===== src/rtl/redstone_pkg.sv =====
// Shared redstone types for the torch / repeater / comparator / dust stages.
// Holds the 4-bit strength type, its limits, the comparator mode and the
// comparator state encoding.
package redstone_pkg;

    typedef logic [3:0] redstone;

    localparam redstone REDSTONE_OFF = 4'd0;
    localparam redstone REDSTONE_MAX = 4'd15;

    typedef enum logic {
        CMP_COMPARE  = 1'b0,
        CMP_SUBTRACT = 1'b1
    } cmp_mode_e;

    typedef enum logic {
        CMP_IDLE    = 1'b0,
        CMP_PENDING = 1'b1
    } comparator_state_e;

    // Larger of two strengths; shared by side-input and dust merging.
    function automatic redstone redstone_max(input redstone a, input redstone b);
        return (a > b) ? a : b;
    endfunction

endpackage


===== src/rtl/redstone_max2.sv =====
// Combinational max of two redstone strengths.
module redstone_max2
    import redstone_pkg::*;
(
    input  redstone i_a,
    input  redstone i_b,
    output redstone o_max
);

    assign o_max = redstone_max(i_a, i_b);

endmodule


===== src/rtl/redstone_comparator.sv =====
// Tick-accurate redstone comparator.
// Output changes are scheduled and land DELAY game ticks later; the value
// written is the target at expiry, so pulses shorter than DELAY are swallowed.
// Optional feature: define REDSTONE_COMPARATOR_SUBTRACT_EN to enable subtract
// mode via the mode input; otherwise mode is ignored and only compare exists.
module redstone_comparator
    import redstone_pkg::*;
#(
    parameter int unsigned DELAY = 2
)
(
    input  logic    clk,
    input  logic    rst,
    input  logic    tick_en,
    input  redstone back,
    input  redstone lside,
    input  redstone rside,
    input  logic    mode,
    output redstone out,
    output logic    out_on,
    output logic    pending
);

    if (DELAY < 1 || DELAY > int'(REDSTONE_MAX)) begin : g_delay_check
        $error("redstone_comparator: DELAY must be in 1..15");
    end

    localparam logic [3:0] CNT_LOAD = 4'(DELAY - 1);

    comparator_state_e r_state;
    comparator_state_e w_state_nxt;
    logic [3:0]        r_cnt;
    logic [3:0]        w_cnt_nxt;
    redstone           r_out;
    redstone           w_out_nxt;
    logic              r_out_on;
    redstone           w_side;
    redstone           w_target;

    redstone_max2 u_side_max (
        .i_a   (lside),
        .i_b   (rside),
        .o_max (w_side)
    );

`ifdef REDSTONE_COMPARATOR_SUBTRACT_EN
    cmp_mode_e  w_mode;
    logic [4:0] w_diff;

    assign w_mode = cmp_mode_e'(mode);
    // Borrow out of the 5-bit difference means side exceeded back.
    assign w_diff = {1'b0, back} - {1'b0, w_side};

    // Target strength: compare passes back through, subtract clamps at 0
    always_comb begin
        w_target = REDSTONE_OFF;
        if (w_mode == CMP_SUBTRACT) begin
            w_target = w_diff[4] ? REDSTONE_OFF : w_diff[3:0];
        end else begin
            w_target = (back >= w_side) ? back : REDSTONE_OFF;
        end
    end
`else
    logic w_unused_mode;
    assign w_unused_mode = mode;

    // Target strength: compare mode only, back passes if it holds off the sides
    always_comb begin
        w_target = REDSTONE_OFF;
        if (back >= w_side) begin
            w_target = back;
        end
    end
`endif

    // Scheduler next-state: arm on mismatch, count down, sample target at expiry
    always_comb begin
        w_state_nxt = r_state;
        w_cnt_nxt   = r_cnt;
        w_out_nxt   = r_out;
        if (tick_en) begin
            case (r_state)
                CMP_IDLE: begin
                    if (w_target != r_out) begin
                        w_state_nxt = CMP_PENDING;
                        w_cnt_nxt   = CNT_LOAD;
                    end
                end
                CMP_PENDING: begin
                    if (r_cnt == 4'd0) begin
                        w_out_nxt   = w_target;
                        w_state_nxt = CMP_IDLE;
                    end else begin
                        w_cnt_nxt = r_cnt - 4'd1;
                    end
                end
                default: begin
                    w_state_nxt = CMP_IDLE;
                end
            endcase
        end
    end

    // State, countdown and output registers; reset wins over tick_en
    always_ff @(posedge clk) begin
        if (rst) begin
            r_state  <= CMP_IDLE;
            r_cnt    <= 4'd0;
            r_out    <= REDSTONE_OFF;
            r_out_on <= 1'b0;
        end else begin
            r_state  <= w_state_nxt;
            r_cnt    <= w_cnt_nxt;
            r_out    <= w_out_nxt;
            r_out_on <= (w_out_nxt != REDSTONE_OFF);
        end
    end

    assign out     = r_out;
    assign out_on  = r_out_on;
    assign pending = (r_state == CMP_PENDING);

endmodule

===== config.mk =====
export PLATFORM = ihp-sg13g2
export DESIGN_NAME = redstone_comparator
export DESIGN_NICKNAME = d
export VERILOG_FILES = /design/src/rtl/redstone_pkg.sv /design/src/rtl/redstone_max2.sv /design/src/rtl/redstone_comparator.sv
export SDC_FILE = /design/constraint.sdc
export NUM_CORES = 1
export LEC_CHECK = 0
export BUFFER_PORTS_ARGS = -buffer_cell sg13g2_buf_4
export CORE_AREA = 22 22 85 88
export CTS_CLUSTER_SIZE = 7
export DETAILED_ROUTE_END_ITERATION = 7
export DIE_AREA = 0 0 107 110
export GPL_ROUTABILITY_DRIVEN = 0
export PLACE_DENSITY_LB_ADDON = 0.05
export SYNTH_ARGS = -nofsm -noshare
export SYNTH_HDL_FRONTEND = slang
export SYNTH_HIERARCHICAL = 1
export SYNTH_SLANG_ARGS = --single-unit

===== constraint.sdc =====
create_clock -name clk -period 1.9 [get_ports clk]
set_input_delay 0.285 -clock clk [delete_from_list [all_inputs] [get_ports clk]]
set_output_delay 0.285 -clock clk [all_outputs]
set_load 0.01 [all_outputs]

==> run metrics, run 1 <==
status completed; first-pass GRT wire length between 5000 and 6000 um; worst-skew pair later-pin latency approximately 0.16 ns; RSZ-0062 raised after global routing no; DRC 0; final wirelength roughly 3500 um; largest net degree at the start of global routing 9; Post-Synthesis Cells 130; final non-filler cell area between 0.002 and 0.0025 mm2; kind of critical path in2reg; Psw 0.000127 W; worst hold path class in2reg; PwrDens between 200 and 300 mW/mm2; Metal3 wire len 1260 um; most common cell after layout, fill and taps aside buf_4; Buffers on Ports 20; Via-to-Cell Ratio around 5.8; max-slew violation count 0; CP Capture Type flop; Synthesis Warnings 4; Sw Ratio 0.242; initial antenna violation count 0; # diodes 0; via count ~1000; global-route usage over all layers 0.0442; fraction of power consumed by combinational cells 0.273; Yosys cell types 28; CTS max path bufs 2; nets@finish ~190; internal power between 0.0003 and 0.0004 W; Die X around 110 um; starting density of the core 0.401; total I/O pin count 22; CORE AREA 0.00404 mm2; vias in the first global route between 900 and 1000; setup tns final 0 ns; share of layout cells above drive strength 1 0.210; CTS Root Cell buf_2; Num Clock Sinks 10; clock share of power 0.140; drt initial violations 44; Worst EP required around 1.9 ns; Die H 110 um; Max Freq just under 600 MHz; cts bufs inserted 3; sequential power share 0.587; max-fanout violation count 0; clk slew on worst S/H paths approximately 0.060 ns; Mean Syn Cell Area 12.5 um2; WL/cell approximately 21 um; multi-input logic area between 0.001 and 0.0015 mm2; Metal2 wire length about 2100 um; Rows 17; min Tclk post-route about 1.7 ns; most frequent cells in the layout buf_4, inv_1, a21oi_1; pin slew with the least headroom to its limit between 0.2 and 0.3 ns; post_cts resized 0; max-cap violation count 0; tap cell count 0; maximum VDD drop approximately 1.9 mV; worst-path fanout max 6; ANT nets after route 0; slew margin rel. 0.896; Seq/Total Area, Yosys 0.302; Final Skew 0.00171 ns; Layout area overhead 26.0%; Critical Path Start Type input port; Setup violations, final 0; Mapped Area around 0.0016 mm2; Placed Area about 0.002 mm2; crit share post-route 0.911; FF+latch count, synth 10; sequential cell area between 400 and 500 um2; final hold violations 0; CTS tree done; final core utilization 0.506; fill cell count between 200 and 300; gr ovfl total 0; hpwl dp ~3000 um; CTS Hold Buffers Added 0; drt pass-1 iters 4; Metal4 Wirelength just under 100 um; Pleak about 130 nW; Max H-tree Level 1; post-CTS setup buffer count 0; CP arrival 1.76 ns; Die Area roughly 0.012 mm2
-- power by group through the flow --
stage               combinational, W  clock [W]  sequential [W]
floorplan                  0.0000895          0        0.000312
global placement            0.000140          0        0.000313
detailed placement          0.000142          0        0.000314
CTS                         0.000143  0.0000767        0.000309
global route                0.000159  0.0000860        0.000310
finish                      0.000144  0.0000737        0.000309
-- per-layer routing --
metal / global-route usage / share of wire / up-vias
Metal1: - / - / 526
Metal2: 0.129 / 0.61 / 432
Metal3: 0.0557 / 0.36 / 18
Metal4: 0 / 0.028 / 0
Metal5: 0 / 0 / -
-- Yosys cell counts --
master	instances	area (um2)
a21oi_2	2	29.0
o21ai_1	9	81.6
or2_1	5	45.4
nor2_1	6	43.5
nor4_2	3	65.3
inv_4	1	10.9
or3_2	1	14.5
nand2b_1	6	54.4
a21oi_1	13	118
nand3_1	10	90.7
and2_2	1	10.9
tiehi	1	7.26
and2_1	3	27.2
nand3b_1	1	12.7
buf_1	1	7.26
a22oi_1	4	43.4
nor2_2	1	10.9
inv_1	13	70.8
nor4_1	3	32.7
nand2b_2	1	14.5
nand4_1	2	21.8
nor2b_1	8	72.6
a221oi_1	4	58.1
nor3_1	6	54.4
or2_2	1	10.9
nand2_1	11	79.8
dfrbpq_1	10	490
xor2_1	3	43.5
-- sequential cells by signal (all words and copies together), names as in the netlist --
signal and count:
out_on 1, out 4, pending 1, r_cnt 4
-- final cells by class --
type                    count  area share
multi-input cells         104       0.507
flip-flops and latches     10       0.240
repair buffers             26       0.164
inverters                  14      0.0400
tie cells                  10      0.0355
clock buffers               3      0.0133
-- critical path, stage by stage --
cell	delay, ns
buf_4	0.08
xor2_1	0.14
nor2_1	0.07
nor3_1	0.10
o21ai_1	0.12
o21ai_1	0.18
nand3_1	0.13
a221oi_1	0.19
nor4_2	0.09
buf_2	0.11
or2_1	0.12
a221oi_1	0.14
-- final timing paths --
kind | startpoint | endpoint | slack [ns] | cells after the start
setup / recovery | rside[3] | r_cnt[0] | 0.17 | 12
hold / removal | rst | out_on | 0.26 | 2
setup reg to reg | out[0] | r_cnt[2] | 0.65 | 8
hold reg to reg | r_cnt[3] | r_cnt[3] | 0.30 | 2
-- stage by stage --
stage	worst slack [ns]	power (W)	hold WS (ns)	std cells
after global placement	0.0203	0.000454	0.289	164
after CTS	0.189	0.000529	0.252	167
after global routing	0.0217	0.000555	0.250	167
final	0.168	0.000527	0.259	167
after detailed placement	0.0193	0.000456	0.282	164
after floorplan	0.301	0.000401	0.267	139
-- cell families (layout without fill, tap and decap cells) --
group | after synthesis | after routing | share of synthesized area
AND/OR/NAND/NOR | 69 | 69 | 0.408
AO/OA/AOI/OAI | 32 | 32 | 0.204
buffers and inverters | 15 | 43 | 0.0548
flip-flops | 10 | 10 | 0.302
XOR/XNOR | 3 | 3 | 0.0268
other | 1 | 10 | 0.00447
(Power assumes the default switching activity.)
==> inputs of run 2 (changes only) <==
HOLD_SLACK_MARGIN = 0.03   (was default)
clock period = 1.4 ns   (was 1.9 ns; I/O delays follow)
==> run metrics, run 2 (synthesis results as in run 1) <==
drt pass-1 iters 4 (unchanged); CTS Hold Buffers Added 0 (unchanged); Setup violations, final 5 (+5); kind of critical path in2reg; CP arrival 1.66 ns (-0.10 ns); starting density of the core 0.401 (unchanged); CTS tree done; max-fanout violation count 0 (unchanged); Worst EP required 1.43 ns (-0.49 ns); cts bufs inserted 3 (unchanged); total I/O pin count 22 (unchanged); nets@finish 213 (+15%); min Tclk post-route around 1.6 ns; final wirelength 3970 um (+14%); share of layout cells above drive strength 1 0.241 (+0.0314); Setup WS post-layout -0.223 ns (-0.391 ns); Final Skew 0.00341 ns (+0.00170 ns); max-cap violation count 0 (unchanged); Max Freq roughly 620 MHz; worst-path fanout max 5 (-1); maximum VDD drop 3.61 mV (+93%); final core utilization 0.583 (+0.0772); largest net degree at the start of global routing 9 (unchanged); final non-filler cell total 195 (+17%); CORE AREA 0.00404 mm2 (unchanged); Num Clock Sinks 10 (unchanged); pin slew with the least headroom to its limit 0.261 ns (+0.000296 ns); setup tns final -0.934 ns (-0.934 ns); Max H-tree Level 1 (unchanged); global-route usage over all layers 0.0480 (+0.00377); first-pass GRT wire length 6400 um (+9.5%); placed cells 182 (+11%); Buffers on Ports 20 (unchanged); # diodes 0 (unchanged); max-slew violation count 0 (unchanged); RSZ-0062 raised after global routing yes; vias in the first global route 1094 (+9.9%); Die H 110 um (unchanged); WL/cell 20.3 um (-2.8%); Layout area overhead 45.2%; worst-skew pair later-pin latency 0.16 ns (about the same); Pleak 120 nW (-11%); CTS Root Cell buf_2; Rows 17 (unchanged); Die X 107 um (unchanged); clk slew on worst S/H paths 0.06 ns (about the same); CP Capture Type flop; Critical Path Start Type input port; initial antenna violation count 0 (unchanged); ANT nets after route 0 (unchanged); final hold violations 0 (unchanged); gr ovfl total 0 (unchanged); most common cell after layout, fill and taps aside buf_1; via count 1131 (+16%); crit share post-route 1.16; drt initial violations 108 (+150%); hpwl dp 3160 um (+6.4%); tap cell count 0 (unchanged); Die Area 0.0118 mm2 (unchanged); Via-to-Cell Ratio 5.80 (-0.76%); PwrDens 323 mW/mm2 (+25%); most frequent cells in the layout buf_1, buf_4, inv_1; Hold Worst Slack 0.180 ns (-0.0790 ns); CTS max path bufs 2 (unchanged); worst hold path class in2reg; Power Total 0.000761 W (+45%); slew margin rel. 0.896 (about the same); DRC 0 (unchanged); status complete, but fails checks; failing checks setup timing
run 2: cell types whose count changed in the layout (fill, tap and decap cells not counted), sizes merged:
| cell | previous run | this run |
|---|---|---|
| buf | 29 | 57 |
run 2: through the flow:
stage / setup WS, ns / instance area (um2)
after floorplan: -0.103 / 1690
after global placement: -0.317 / 2140
after detailed placement: -0.381 / 2140
after CTS: -0.184 / 2250
after global routing: -0.321 / 2360
final: -0.223 / 2360
run 2: power by group:
part | switching [W] | total [W] | internal (W)
logic | 0.000124 | 0.000245 | 0.000121
clock network | 0.0000581 | 0.000101 | 0.0000427
registers | 0.00000887 | 0.000415 | 0.000407
run 2: final timing paths:
| check | cells after the start | slack, ns | endpoint | start |
|---|---|---|---|---|
| worst max-delay path | 15 | -0.22 | r_cnt[3] | rside[3] |
| worst max register to register | 9 | 0.08 | r_cnt[3] | out[0] |
| worst min register to register | 2 | 0.30 | r_cnt[3] | r_cnt[3] |
| worst min-delay path | 2 | 0.18 | out_on | rst |
run 2: area by class of cell:
| class | count | area [um2] |
|---|---|---|
| Fill cell | 222 | 1690 |
| Tie cell | 10 | 72.6 |
| Multi-Input combinational cell | 104 | 1100 |
| Sequential cell | 10 | 490 |
| Inverter | 14 | 81.6 |
| Clock buffer | 3 | 27.2 |
| Timing Repair Buffer | 54 | 581 |
run 2: what timing repair did:
action,in CTS,in global routing
pin swaps,7,12
setup buffers,1,9
resized for setup,7,8
endpoints found under the setup margin,5,10
run 2: metal layers:
metal,track usage,wire length [um],vias up
Metal4,0,98,0
Metal5,0,0,-
Metal3,0.0631,1540,27
Metal2,0.137,2330,518
Metal1,-,-,586
run 2: worst max-delay path: stages:
cell and delay (ns):
buf_4 0.07, xor2_1 0.15, nor4_2 0.06, nor4_2 0.09, nand3b_1 0.10, nor2b_1 0.10
o21ai_1 0.10, buf_1 0.09, nand3_1 0.04, nand4_1 0.14, nor4_2 0.17, buf_2 0.13
buf_1 0.08, nor3_2 0.04, nor3_2 0.09
==> inputs of run 3 (changes only) <==
MAX_ROUTING_LAYER = Metal4   (was default)
==> run metrics, run 3 (synthesis results as in run 1) <==
Via-to-Cell Ratio 5.80 (unchanged); Final Skew 0.00383 ns (+0.000418 ns); CTS Root Cell buf_2; Reg2Reg Launch Point out[0]; first-pass GRT wire length 6430 um (+0.45%); CORE AREA 0.00404 mm2 (unchanged); worst-skew pair later-pin latency 0.16 ns (about the same); CP Capture Type flop; R2R depth 9 (unchanged); Pleak 120 nW (about the same); max-slew violation count 0 (unchanged); final wirelength 3940 um (-0.60%); largest net degree at the start of global routing 9 (unchanged); min Tclk post-route 1.63 ns (+0.00364 ns); setup slack, reg-to-reg 0.09 ns (about the same); Rows 17 (unchanged); global-route usage over all layers 0.0665 (+0.0185); Die X 107 um (unchanged); crit-path max cell delay 0.16 ns (about the same); reg2reg end r_cnt[3]; hpwl dp 3160 um (unchanged); drt pass-1 iters 4 (unchanged); Hold Path Sink out_on; crit-path leading delay family simple AND/OR/NAND/NOR gates; # diodes 0 (unchanged); Num Clock Sinks 10 (unchanged); via count 1131 (unchanged); cts bufs inserted 3 (unchanged); kind of critical path in2reg; Die H 110 um (unchanged); final core utilization 0.583 (unchanged); max-fanout violation count 0 (unchanged); Buffers on Ports 20 (unchanged); setup tns final -0.945 ns (-0.0112 ns); final hold violations 0 (unchanged); CP arrival 1.66 ns (about the same); Setup WS post-layout -0.227 ns (-0.00364 ns); Max H-tree Level 1 (unchanged); Setup violations, final 5 (unchanged); gr ovfl total 0 (unchanged); drt initial violations 82 (-24%); CP bufs+invs 4 (unchanged); pin slew with the least headroom to its limit 0.264 ns (+0.00229 ns); fill cell count 222 (unchanged); Worst EP required 1.43 ns (about the same); Hold Path Depth 2 (unchanged); most common cell type on the critical path nor4_2; maximum VDD drop 3.61 mV (about the same); vias in the first global route 1096 (+0.18%); slew margin rel. 0.895 (-0.000915); CTS max path bufs 2 (unchanged); PwrDens 323 mW/mm2 (about the same); starting density of the core 0.401 (unchanged); DRC 0 (unchanged); most common cell after layout, fill and taps aside buf_1; total I/O pin count 22 (unchanged); worst-path fanout max 5 (unchanged); RSZ-0062 raised after global routing yes; failing checks setup timing; max-cap violation count 0 (unchanged); share of layout cells above drive strength 1 0.241 (unchanged); Hold Worst Slack 0.180 ns (-0.000388 ns); final non-filler cell area 0.00236 mm2 (unchanged); crit share post-route 1.16 (+0.00260); Placed Area 0.00214 mm2 (unchanged); Critical Path Start Type input port; Worst Hold Launch rst; clk slew on worst S/H paths 0.06 ns (about the same); slowest library cell on the worst path nor4_2; tap cell count 0 (unchanged); nets@finish 213 (unchanged); Layout area overhead 45.2% (unchanged); WL/cell 20.2 um (-0.60%); CP cell instances buf_4, xor2_1, nor4_2, nor4_2, nand3b_1, nor2b_1, o21ai_1, buf_1, nand3_1, nand4_1, nor4_2, buf_2, buf_1, nor3_2, nor3_2; CTS tree done; worst hold path class in2reg; initial antenna violation count 0 (unchanged); Max Freq 615 MHz (-0.22%); status complete, but fails checks; ANT nets after route 0 (unchanged); most frequent cells in the layout buf_1, buf_4, inv_1; Die Area 0.0118 mm2 (unchanged)
-- run 3: cell type report --
cell class / instances / area, um2 / share of cell area
Inverter: 14 / 81.6 / 0.0347
Timing Repair Buffer: 54 / 581 / 0.247
Multi-Input combinational cell: 104 / 1100 / 0.468
Sequential cell: 10 / 490 / 0.208
Tie cell: 10 / 72.6 / 0.0308
Clock buffer: 3 / 27.2 / 0.0116
-- run 3: what timing repair did --
| action | CTS | global route |
|---|---|---|
| cloned | 0 | 0 |
| gates resized for setup | 7 | 8 |
| endpoints found under the hold margin | 0 | 0 |
| hold buffers | 0 | 0 |
| setup endpoints to repair | 5 | 10 |
| setup buffers | 1 | 9 |
| pin swaps | 7 | 14 |
-- run 3: stage by stage --
stage          total power, W  worst slack [ns]  cells
2_1_floorplan        0.000545            -0.103    139
3_3_place_gp         0.000625            -0.317    182
3_5_place_dp         0.000629            -0.381    182
4_1_cts              0.000737            -0.184    186
5_1_grt              0.000801            -0.329    195
6_report             0.000761            -0.227    195
-- run 3: worst max-delay path by stage --
stage               cells past startpoint      from  endpoint  slack (ns)
global placement                       12  lside[2]  r_cnt[0]       -0.32
global route                           12  rside[3]  r_cnt[0]       -0.33
CTS                                    12  rside[2]  r_cnt[2]       -0.18
floorplan                              11  rside[2]  r_cnt[0]       -0.10
finish                                 15  rside[3]  r_cnt[3]       -0.23
detailed placement                     11  lside[2]  r_cnt[0]       -0.38
-- run 3: where the power goes --
part	internal, W	switching (W)	total [W]
clock network	0.0000427	0.0000585	0.000101
registers	0.000407	0.00000893	0.000415
logic	0.000121	0.000123	0.000244
total	0.000571	0.000190	0.000761
-- run 3: per-layer routing --
layer | GRT usage | vias up | routed length (um)
Metal5 | - | - | 0
Metal4 | 0 | 0 | 136
Metal3 | 0.0627 | 32 | 1530
Metal2 | 0.138 | 514 | 2280
Metal1 | - | 585 | -
